$ cat src/rtl/booth_pkg.sv
// booth_seq_mult shared types
// FSM state encoding and Booth op decode
package booth_pkg;

  typedef enum logic [1:0] {
    ST_IDLE = 2'b00,
    ST_RUN  = 2'b01,
    ST_DONE = 2'b10
  } state_e;

  typedef enum logic [1:0] {
    OP_NOP = 2'b00,
    OP_ADD = 2'b01,
    OP_SUB = 2'b10
  } op_e;

  function automatic op_e booth_op(
    input logic q0,
    input logic qm1
  );
    op_e op;
    op = OP_NOP;
    unique case (1'b1)
      (q0 == 1'b0) && (qm1 == 1'b1): op = OP_ADD;
      (q0 == 1'b1) && (qm1 == 1'b0): op = OP_SUB;
      default:                       op = OP_NOP;
    endcase
    return op;
  endfunction

endpackage

$ cat src/rtl/booth_seq_mult_if.sv
// booth_seq_mult request/response bundle
// master issues operands, slave returns product
interface booth_if #(
  parameter int WIDTH = 32
) ();
  logic               start;
  logic               signed_mode;
  logic [WIDTH-1:0]   multiplicand;
  logic [WIDTH-1:0]   multiplier;
  logic               busy;
  logic               done;
  logic [2*WIDTH-1:0] product;

  modport master (
    output start, signed_mode,
    output multiplicand, multiplier,
    input  busy, done, product
  );

  modport slave (
    input  start, signed_mode,
    input  multiplicand, multiplier,
    output busy, done, product
  );
endinterface

$ cat src/rtl/booth_seq_mult_ctrl.sv
// booth_seq_mult controller
// IDLE/RUN/DONE FSM plus iteration counter
module booth_ctrl
  import booth_pkg::*;
#(
  parameter int WIDTH = 32,
  parameter int CNT_W = $clog2(WIDTH + 2)
) (
  input  logic clk,
  input  logic reset_n,
  input  logic start,
  output logic load,
  output logic step,
  output logic finish,
  output logic busy,
  output logic done
);

  state_e             state_q, state_d;
  logic [CNT_W-1:0]   cnt_q, cnt_d;
  logic               count_is_one;

  assign count_is_one = (cnt_q == CNT_W'(1));

  // state and counter registers, sync reset
  always_ff @(posedge clk) begin
    if (!reset_n) begin
      state_q <= ST_IDLE;
      cnt_q   <= '0;
    end else begin
      state_q <= state_d;
      cnt_q   <= cnt_d;
    end
  end

  // next state, counter and datapath strobes
  always_comb begin
    state_d = state_q;
    cnt_d   = cnt_q;
    load    = 1'b0;
    step    = 1'b0;
    finish  = 1'b0;
    unique case (state_q)
      ST_IDLE: begin
        if (start) begin
          load    = 1'b1;
          cnt_d   = CNT_W'(WIDTH + 1);
          state_d = ST_RUN;
        end
      end
      ST_RUN: begin
        step  = 1'b1;
        cnt_d = cnt_q - CNT_W'(1);
        if (count_is_one) begin
          finish  = 1'b1;
          state_d = ST_DONE;
        end
      end
      ST_DONE: state_d = ST_IDLE;
      default: state_d = ST_IDLE;
    endcase
  end

  assign busy = (state_q == ST_RUN) ||
                (state_q == ST_DONE);
  assign done = (state_q == ST_DONE);

endmodule

$ cat src/rtl/booth_seq_mult.sv
// booth_seq_mult top: radix-2 Booth datapath
// A/M/Q/Q-1 registers driven by booth_ctrl
module booth_seq_mult
  import booth_pkg::*;
#(
  parameter int WIDTH = 32,
  parameter int CNT_W = $clog2(WIDTH + 2)
) (
  input logic  clk,
  input logic  reset_n,
  booth_if.slave bus
);

  localparam int W1 = WIDTH + 1;

  logic               load, step, finish;
  logic               busy, done;
  logic [W1:0]        a_q, a_d;
  logic [W1:0]        a_sum, m_x;
  logic [W1-1:0]      m_q, m_d;
  logic [W1-1:0]      q_q, q_d;
  logic               qm1_q, qm1_d;
  logic [2*WIDTH-1:0] prod_q, prod_d;
  logic               ext_mc, ext_mp;
  op_e                op;

  booth_ctrl #(
    .WIDTH (WIDTH),
    .CNT_W (CNT_W)
  ) u_ctrl (
    .clk     (clk),
    .reset_n (reset_n),
    .start   (bus.start),
    .load    (load),
    .step    (step),
    .finish  (finish),
    .busy    (busy),
    .done    (done)
  );

  // datapath registers, sync reset
  always_ff @(posedge clk) begin
    if (!reset_n) begin
      a_q    <= '0;
      m_q    <= '0;
      q_q    <= '0;
      qm1_q  <= 1'b0;
      prod_q <= '0;
    end else begin
      a_q    <= a_d;
      m_q    <= m_d;
      q_q    <= q_d;
      qm1_q  <= qm1_d;
      prod_q <= prod_d;
    end
  end

  // operand load, Booth add/sub and arithmetic shift
  always_comb begin
    a_d    = a_q;
    m_d    = m_q;
    q_d    = q_q;
    qm1_d  = qm1_q;
    prod_d = prod_q;
    ext_mc = bus.signed_mode &
             bus.multiplicand[WIDTH-1];
    ext_mp = bus.signed_mode &
             bus.multiplier[WIDTH-1];
    op     = booth_op(q_q[0], qm1_q);
    m_x    = {m_q[W1-1], m_q};
    a_sum  = a_q;
    unique case (op)
      OP_ADD:  a_sum = a_q + m_x;
      OP_SUB:  a_sum = a_q - m_x;
      default: a_sum = a_q;
    endcase
    if (load) begin
      m_d   = {ext_mc, bus.multiplicand};
      q_d   = {ext_mp, bus.multiplier};
      a_d   = '0;
      qm1_d = 1'b0;
    end else if (step) begin
      a_d   = {a_sum[W1], a_sum[W1:1]};
      q_d   = {a_sum[0], q_q[W1-1:1]};
      qm1_d = q_q[0];
      if (finish) begin
        prod_d = {a_d[WIDTH-2:0], q_d};
      end
    end
  end

  assign bus.busy    = busy;
  assign bus.done    = done;
  assign bus.product = prod_q;

endmodule

$ cat src/flat_wrapper.sv
// flat-port wrapper written by rule: the top's interface ports become plain ports
module booth_seq_mult_flat import booth_pkg::*;
#(
  parameter int WIDTH = 32,
  parameter int CNT_W = $clog2(WIDTH + 2)
)
  (clk, reset_n, bus_start, bus_signed_mode, bus_multiplicand, bus_multiplier, bus_busy, bus_done, bus_product);
  booth_if #(.WIDTH(WIDTH)) bus_i ();
  input logic clk;
  input logic reset_n;
  input wire logic [$bits(bus_i.start)-1:0] bus_start;
  input wire logic [$bits(bus_i.signed_mode)-1:0] bus_signed_mode;
  input wire logic [$bits(bus_i.multiplicand)-1:0] bus_multiplicand;
  input wire logic [$bits(bus_i.multiplier)-1:0] bus_multiplier;
  output wire logic [$bits(bus_i.busy)-1:0] bus_busy;
  output wire logic [$bits(bus_i.done)-1:0] bus_done;
  output wire logic [$bits(bus_i.product)-1:0] bus_product;
  assign bus_i.start = bus_start;
  assign bus_i.signed_mode = bus_signed_mode;
  assign bus_i.multiplicand = bus_multiplicand;
  assign bus_i.multiplier = bus_multiplier;
  assign bus_busy = bus_i.busy;
  assign bus_done = bus_i.done;
  assign bus_product = bus_i.product;
  booth_seq_mult #(.WIDTH(WIDTH), .CNT_W(CNT_W)) u_core (.clk(clk), .reset_n(reset_n), .bus(bus_i));
endmodule
$ cat config.mk
export PLATFORM = ihp-sg13g2
export DESIGN_NAME = booth_seq_mult_flat
export DESIGN_NICKNAME = d
export VERILOG_FILES = /design/src/rtl/booth_pkg.sv /design/src/rtl/booth_seq_mult_if.sv /design/src/rtl/booth_seq_mult_ctrl.sv /design/src/rtl/booth_seq_mult.sv /design/src/flat_wrapper.sv
export SDC_FILE = /design/constraint.sdc
export NUM_CORES = 1
export LEC_CHECK = 0
export ABC_AREA = 1
export BUFFER_PORTS_ARGS = -buffer_cell sg13g2_buf_2
export CORE_ASPECT_RATIO = 0.8
export CORE_MARGIN = 22
export CORE_UTILIZATION = 50
export CTS_CLUSTER_DIAMETER = 80
export DETAILED_ROUTE_END_ITERATION = 8
export PLACE_DENSITY = 0.82
export SYNTH_ARGS = -nofsm -noshare
export SYNTH_HDL_FRONTEND = slang
export SYNTH_HIERARCHICAL = 1
export SYNTH_SLANG_ARGS = --single-unit
$ cat constraint.sdc
create_clock -name clk -period 3.65 [get_ports clk]
set_input_delay 0 -clock clk [delete_from_list [all_inputs] [get_ports clk]]
set_output_delay 0 -clock clk [all_outputs]
set_load 0.02 [all_outputs]
-- After elaboration in Yosys (flattened, before gate mapping)
Index checks and enable logic that the tools add are counted.
- bits in read-only memories: 0
- memory bits (writable): 0
- input bits: 68
- output and inout port bits: 66
- latch bits: 0
- logic and storage cells: 47
- register bits after elaboration: 172
- memories: 0
- reductions and logical operators: 10
- multiply operators: 0
- bitwise operators: 6
- add/subtract/negate cells: 3
- shift operators: 0
- order comparisons: 0
- muxes and demuxes: 14
- div/mod/pow operators: 0
- equal/unequal tests: 7
- operators by type and width (kind ; number):
    one-hot mux 34 bit (2 select lines) ; 1
    two-way mux 33 bit ; 2
    adder 33 x 33 -> 34 bit ; 1
    subtractor 33 x 33 -> 34 bit ; 1
    one-hot mux 6 bit (2 select lines) ; 1
    one-hot mux 2 bit (2 select lines) ; 2
    == test 6 x 1 -> 1 bit, second input constant ; 1
    two-way mux 6 bit ; 1
    subtractor 6 x 1 -> 6 bit, second input constant ; 1
    two-way mux 1 bit ; 5
    == test 2 x 1 -> 1 bit, second input constant ; 2
    == test 2 bit, second input constant ; 2
    two-way mux 2 bit ; 2
    inequality test 2 bit, second input constant ; 2
    NOT 1 bit ; 4
    AND reduction 2 bit ; 2
    nonzero test 2 bit ; 2
    AND reduction 3 bit ; 1
    AND 1 bit ; 2
    logical AND 1 bit ; 2
    logical NOT 2 bit ; 1
    OR reduction 2 bit ; 1
    logical OR 1 bit ; 1

-- Longest topological paths before layout
Gate-level depths: netlist of the first run.
- word-level depth: 7
- gate-level depth with buffers: 38

-- Hierarchy
Netlist of the first run, hierarchy kept.
- by module, submodules not included (module ; cells an instance ; instances ; area each (um^2)):
    booth_seq_mult ; 1163 ; 1 ; 16536.1
    booth_ctrl ; 62 ; 1 ; 818.3

-- Worst setup path after synthesis of the first run
No wires, ideal clock.
- path kind: reg-to-reg
- start: register u_core.m_q[0]
- end: register u_core.a_q[31]
- arrival time: 2.740 ns
- setup slack: 0.782 ns
- path buffers: 1
- stages on the path, launching flop included: 33
- data required time: 3.522 ns
- clock period less this slack: 2.868 ns
- library setup time: 0.128 ns
- cell sequence: dfrbpq_1 -> buf_8 -> inv_8 -> nand4_1 -> nor3_2 -> nand4_1 -> nor2_2 -> nand2_2 -> nor2_2 -> nand4_1 -> nor2_2 -> nand2_2 -> nor2_2 -> nand3_1 -> nor2_2 -> nand2_2 -> nor2_2 -> nand3_1 -> nand2b_2 -> nor2_2 -> nand2_2 -> o21ai_1 -> xnor2_1 -> nand2b_1 -> nand2_2 -> nor2_1 -> nand2_2 -> nand2_2 -> nand2_2 -> nand2_1 -> nand3_1 -> nand2_1 -> a21oi_1
- word-level cells in the longest chain between the ends: 2
- elaborated cells between the ends (all ways): 3
- classes of those cells: add/sub: 2; mux: 1
- RTL lines (element ; RTL line ; source):
    start, declared ; booth_seq_mult.sv:20 ; logic [W1-1:0] m_q, m_d;
    start signal, assigned ; booth_seq_mult.sv:51 ; m_q <= m_d;
    subtractor 33 x 33 -> 34 bit / adder 33 x 33 -> 34 bit (equally long branches) ; booth_seq_mult.sv:74, booth_seq_mult.sv:73 ;
    one-hot mux 34 bit (2 select lines) * ; booth_seq_mult.sv:72 ; unique case (op)
    end signal, assigned ; booth_seq_mult.sv:44 ; a_q <= '0;
    end signal, assigned ; booth_seq_mult.sv:50 ; a_q <= a_d;
    end, declared ; booth_seq_mult.sv:18 ; logic [W1:0] a_q, a_d;
Every way passes the cells marked *; elsewhere a longest branch is shown, timed or not.
A chain may end at the register's enable or synchronous reset.

-- Final worst setup path of the first run
- start: register u_core.m_q[1]
- end: register u_core.a_q[29]
Same word-level chain as after synthesis.

==> results.md, run 1 <==
- Outcome: complete, but fails checks
- Violated checks: fanout limit
- Most numerous cell in the Yosys netlist: nand2_1
- Die Wd: 252 um
- Reg2reg start: u_core/m_q[1]
- Layout Nets: 1744
- Seq/Total Area, Yosys: 48.6%
- DRT Metal2 WL: 20.2 mm
- Max FO, Critical Path: 4
- Post-Synthesis Cell Area: 0.0174 mm2
- Drt drc: 0
- Startpoint Class: register
- Rows: 43
- WP depth: 33
- Post-synth top area share: 48.6%
- I/O pin total: 134
- Hold Crit Start: bus_start
- Core area: 0.0338 mm2
- Die area: 0.0531 mm2
- NetSw: 1120 uW
- Placed cell area: 0.0200 mm2
- CTS tree: built
- Post-DR wirelength/cell: 22.3 um
- Cell area power density: 238 mW/mm2
- WP buf/inv: 3
- Register bit total from synthesis: 172
- Via Count: 9309
- Slew Limit Fails: 0
- Clock transition at path regs: 0.03 ns
- Pint: 4270 uW
- HPWL Detailed: 28.5 mm
- Comb pwr share: 13.7%
- Max-fanout violation count: 1
- WL final: 37.6 mm
- Top cells by area, synth: dfrbpq_1 49%, a21oi_1 8.3%, o21ai_1 7.9%
- Clk buf depth: 3
- Max Clock Skew: 0.00809 ns
- Reg2reg path depth: 33
- Setup_tns: 0 ns
- Commonest cells in the synthesized netlist: 186 x nand2_1, 172 x dfrbpq_1, 159 x a21oi_1, 151 x o21ai_1, 148 x inv_1
- Chip Height: 211 um
- P_leak: 0.840 uW
- Max Freq: 0.296 GHz
- Pin count of the biggest net entering global routing: 17
- WL Metal4: 1.74 mm
- Crit path DAT: 3.62 ns
- Routed Antenna Nets: 0
- First-pass GRT wire length: 59.3 mm
- Sequential share of power: 50.4%
- Worst slew pin tran: 0.371 ns
- Final Cycle Share: 92.7%
- Main synth FF type: dfrbpq_1
- Final setup viols: 0
- Drt pass-1 iters: 5
- H-tree levels: 5
- Switching Fraction: 20.8%
- Delay of the slowest critical-path stage: 0.20 ns
- Overall Global Routing Usage: 9.24%
- GRT overflow: 0
- Vias in the first global route: 9322
- Yosys cell types: 29
- Worst-Skew Late Latency: 0.37 ns
- Worst Hold Path Cells: 4
- Clock sink total: 172
- Initial core utilization: 51.4%
- Worst Path Required: 3.88 ns
- CP delay by family, top: simple AND/OR/NAND/NOR gates
- Detailed Route Iter0 Violations: 603
- Fin. Hold Viols: 0
- N_diodes: 0
- Number of vias per cell: 5.52
- Clock Root Buffer: buf_8
- Clk pwr share: 35.9%
- WL Metal3: 15.7 mm
- I/O Buffers: 133
- Worst hold path class: in2reg
- Top Metal Used: Metal5
- Crit Path Category: reg2reg
- TAP cells: 0
- Initial antenna violation count: 0
- Share of layout cells above drive strength 1: 13.0%
- CP max stage cell: dfrbpq_1
- Number of max-cap violations: 0
- CTS buffer count: 49
- Worst setup path start: u_core/m_q[1]
- Yosys warning count: 5
- Syn avg cell area: 14.2 um2
- Largest area contributor in the netlist: dfrbpq_1
- Fin area: 0.0227 mm2
- Placer congestion estimate: 0.526
- Max IR drop VDD: 4.62 mV
- Slew margin rel.: 85.2%
- Crit path time final: 3.38 ns
- Mapped Cells: 1225
- Syn-to-layout area delta: 30.6%
- Critical path endpoint category: register
- Cell mode on critical path: nand2_2
layout by cell type (no fill, tap or decap), types with 12 or more instances in the layout:
cell and n:
a21oi_1 159, a221oi_1 24, and2_1 23, buf_1 91, buf_16 16, buf_2 134, buf_8 33, dfrbpq_1 171
dlygate4sd3_1 67, inv_1 160, nand2_1 185, nand2_2 17, nand2b_1 21, nand3_1 33, nor2_1 112, nor2b_1 19
o21ai_1 151, tiehi 172, xnor2_1 46, xor2_1 12
stage by stage:
step | worst slack [ns] | utilization [%] | instances | hold slack (ns) | total power, uW
2_1_floorplan | 0.782 | - | 1395 | 0.0994 | 3240
5_1_grt | -0.0613 | 67.1 | 1686 | 0.0411 | 5590
6_report | 0.267 | 67.1 | 1686 | 0.0296 | 5400
3_5_place_dp | 0.264 | 59.1 | 1554 | 0.169 | 3410
3_3_place_gp | 0.499 | 59.1 | 1554 | 0.168 | 3380
4_1_cts | 0.227 | 67.0 | 1682 | 0.0175 | 5390
layer usage:
layer / vias to the layer above / track usage, %
Metal4: 4 / 0.255
Metal5: - / 0
Metal1: 4866 / -
Metal3: 304 / 14.4
Metal2: 4135 / 23.4
worst register-to-register path, delay by kind of cell (launching register included):
kind,cells,stage delay (ns)
buffers and inverters,3,0.23
xor gates and xnor gates,1,0.12
AOI/OAI and AO/OA,2,0.20
and+or+nand+nor,27,2.52
DFF,1,0.20
repair_timing:
| item | in CTS | in global routing |
|---|---|---|
| setup endpoints to repair | 0 | 11 |
| hold buffers | 67 | 0 |
| resized for setup | 0 | 2 |
| setup buffers | 0 | 4 |
| hold endpoints to repair | 70 | 0 |
power by group through the flow:
stage               combinational [uW]  clock [uW]  sequential, uW
CTS                                721        1950            2720
finish                             739        1940            2720
global route                       822        2040            2730
detailed placement                 670           0            2740
floorplan                          505           0            2730
global placement                   645           0            2740
kinds of logic after synthesis:
logic type	after synthesis	synth area share (%)
other cells	2	0.0836
buf+inv	216	7.68
simple gates	428	19.6
compound gates	349	19.2
flops	172	48.6
xor+xnor	58	4.85
area by class of cell:
cell class,count,area (um2)
tie,172,1250
sequential,172,8430
clock inverter,12,65.3
fill,1687,11100
timing repair buffer,292,2970
multi-input combinational,835,7580
clock buffer,49,1500
inverter,154,860
sequential cells by signal (all words and copies together), names as in the netlist:
register / flops
u_core/u_ctrl/cnt_q: 6
u_core/u_ctrl/state_q: 2
u_core/qm1_q: 1
u_core/q_q: 33
u_core/m_q: 33
u_core/a_q: 33
u_core/bus.product: 64
path summary, 6_finish.rpt:
kind | to | slack (ns)
worst max-delay path | u_core/a_q[29] | 0.27
worst min-delay path | u_core/u_ctrl/cnt_q[3] | 0.03
worst max register to register | u_core/a_q[29] | 0.27
worst min register to register | u_core/bus.product[10] | 0.28
(Power assumes the default switching activity.)
==> run 2, diff against run 1 <==
--- a/config.mk
+++ b/config.mk
@@ -10,6 +10,7 @@
 export CORE_ASPECT_RATIO = 0.8
 export CORE_MARGIN = 22
 export CORE_UTILIZATION = 50
+export CTS_BUF_LIST = sg13g2_buf_8
 export CTS_CLUSTER_DIAMETER = 80
 export DETAILED_ROUTE_END_ITERATION = 8
 export PLACE_DENSITY = 0.82
==> results.md, run 2 (synthesized netlist as in run 1, its figures left out) <==
- Clock sink total: 172 (unchanged)
- Layout Nets: 1743 (was 1744)
- Final setup viols: 0 (unchanged)
- Syn-to-layout area delta: 28.5% (was 30.6%)
- Pin count of the biggest net entering global routing: 17 (unchanged)
- Delay of the slowest critical-path stage: 0.20 ns (about the same)
- Detailed Route Iter0 Violations: 634 (was 603)
- Overall Global Routing Usage: 9.21% (was 9.24%)
- Reg-to-Reg End: u_core/a_q[31] (was u_core/a_q[29])
- CTS buffer count: 49 (unchanged)
- Max FO, Critical Path: 4 (unchanged)
- RSZ-0062 raised after global routing: true
- Fin. Hold Viols: 0 (unchanged)
- Post-DR wirelength/cell: 22.1 um (was 22.3 um)
- Worst-Skew Late Latency: 0.31 ns (was 0.37 ns)
- Reg2reg start: u_core/m_q[1] (unchanged)
- Crit path DAT: 3.54 ns (was 3.62 ns)
- Placer congestion estimate: 0.526 (unchanged)
- I/O Buffers: 133 (unchanged)
- Startpoint Class: register (unchanged)
- Crit Path Category: reg2reg (unchanged)
- Most frequent cells in the layout: 185 x nand2_1, 172 x tiehi, 171 x dfrbpq_1 (unchanged)
- Die Wd: 252 um (unchanged)
- R2r setup slk: 0.29 ns (was 0.27 ns)
- Via Count: 9285 (was 9309)
- Worst slew pin tran: 0.347 ns (was 0.371 ns)
- Final cell count without fillers: 1685 (was 1686)
- Slew Limit Fails: 0 (unchanged)
- Worst hold path class: in2reg (unchanged)
- Chip Height: 211 um (unchanged)
- WL final: 37.3 mm (was 37.6 mm)
- Worst Path Required: 3.83 ns (was 3.88 ns)
- Clock transition at path regs: 0.03 ns (about the same)
- Rows: 43 (unchanged)
- GRT overflow: 0 (unchanged)
- Worst setup path start: u_core/m_q[1] (unchanged)
- Core area: 0.0338 mm2 (unchanged)
- CP max stage cell: dfrbpq_1 (unchanged)
- N_diodes: 0 (unchanged)
- Cell area power density: 225 mW/mm2 (was 238 mW/mm2)
- TAP cells: 0 (unchanged)
- Clk buf depth: 3 (unchanged)
- Initial core utilization: 51.4% (unchanged)
- Vias in the first global route: 9277 (was 9322)
- Placed cell count: 1554 (unchanged)
- Setup_tns: 0 ns (unchanged)
- Clock Root Buffer: buf_8 (unchanged)
- Crit path time final: 3.36 ns (was 3.38 ns)
- CTS tree: built (unchanged)
- Initial antenna violation count: 0 (unchanged)
- Max IR drop VDD: 5.39 mV (was 4.62 mV)
- Violated checks: fanout limit (unchanged)
- Most common cell after layout, fill and taps aside: nand2_1 (unchanged)
- CP Capture Point: u_core/a_q[31] (was u_core/a_q[29])
- HPWL Detailed: 28.5 mm (unchanged)
- Slew margin rel.: 86.2% (was 85.2%)
- Drt drc: 0 (unchanged)
- First-pass GRT wire length: 59.1 mm (was 59.3 mm)
- Max Freq: 0.298 GHz (was 0.296 GHz)
- Critical path endpoint category: register (unchanged)
- Die area: 0.0531 mm2 (unchanged)
- Reg2reg path depth: 35 (was 33)
- Cell mode on critical path: nand2_1 (was nand2_2)
- H-tree levels: 5 (unchanged)
- Max Clock Skew: 0.00754 ns (was 0.00809 ns)
- Drt pass-1 iters: 5 (unchanged)
- Share of layout cells above drive strength 1: 13.0% (about the same)
- Final Cycle Share: 92.1% (was 92.7%)
- I/O pin total: 134 (unchanged)
- Routed Antenna Nets: 0 (unchanged)
- Number of max-cap violations: 0 (unchanged)
- Number of vias per cell: 5.51 (was 5.52)
- P_leak: 0.851 uW (was 0.840 uW)
- Max reg flops: 64 (unchanged)
- Max-fanout violation count: 1 (unchanged)
- Outcome: complete, but fails checks (unchanged)
==> run 2: timing repair <==
action                                  in CTS  in global routing
setup buffers                                0                  4
endpoints found under the setup margin       0                 10
hold endpoints to repair                    66                  0
gates resized for setup                      0                  2
hold buffers                                66                  0
==> run 2: layout make-up <==
cell class	count	area (um2)
clock buffers	49	1160
clock inverters	12	65.3
fillers	1721	11500
inverters	154	860
multi-input cells	835	7580
flip-flops and latches	172	8430
tie cells	172	1250
repair buffers	291	2950
==> run 2: worst min path at each step <==
stage,startpoint,endpoint,slack [ns],depth (start not counted)
final,reset_n,u_core/bus.product[3],0.05,4
after global routing,reset_n,u_core/bus.product[4],0.04,4
after CTS,reset_n,u_core/bus.product[4],0.02,4
after detailed placement,bus_multiplicand[28],u_core/m_q[28],0.17,3
after global placement,bus_multiplicand[24],u_core/m_q[24],0.17,3
after floorplan,bus_multiplicand[0],u_core/m_q[0],0.1,2
==> run 2: per-layer routing <==
| layer | track usage [%] | vias up | wire (um) |
|---|---|---|---|
| Metal1 | - | 4869 | - |
| Metal2 | 23.4 | 4115 | 19900 |
| Metal5 | 0 | - | 17 |
| Metal4 | 0.123 | 4 | 1650 |
| Metal3 | 14.4 | 297 | 15700 |
==> run 2: worst max-delay path: cells and delay by family, from the launching register on <==
| family | cells | cell delay [ns] |
|---|---|---|
| and+or+nand+nor | 30 | 2.55 |
| buffers and inverters | 3 | 0.29 |
| DFF | 1 | 0.20 |
| xor gates and xnor gates | 1 | 0.14 |
| AOI/OAI and AO/OA | 1 | 0.06 |
==> run 2: through the flow <==
stage | hold WS (ns) | cell area [um2] | power (uW) | setup slack (ns) | utilization (%)
2_1_floorplan | 0.0994 | 18600 | 3240 | 0.782 | -
3_3_place_gp | 0.168 | 20000 | 3380 | 0.499 | 59.1
3_5_place_dp | 0.169 | 20000 | 3410 | 0.264 | 59.1
4_1_cts | 0.0173 | 22300 | 5010 | 0.241 | 65.9
5_1_grt | 0.0446 | 22300 | 5210 | -0.0648 | 66.0
6_report | 0.0457 | 22300 | 5020 | 0.290 | 66.0
==> run 2: report_power, final <==
part           internal [uW]  switching [uW]  total, uW
Sequential              2680            46.1       2720
Clock                    992             568       1560
Combinational            289             448        737
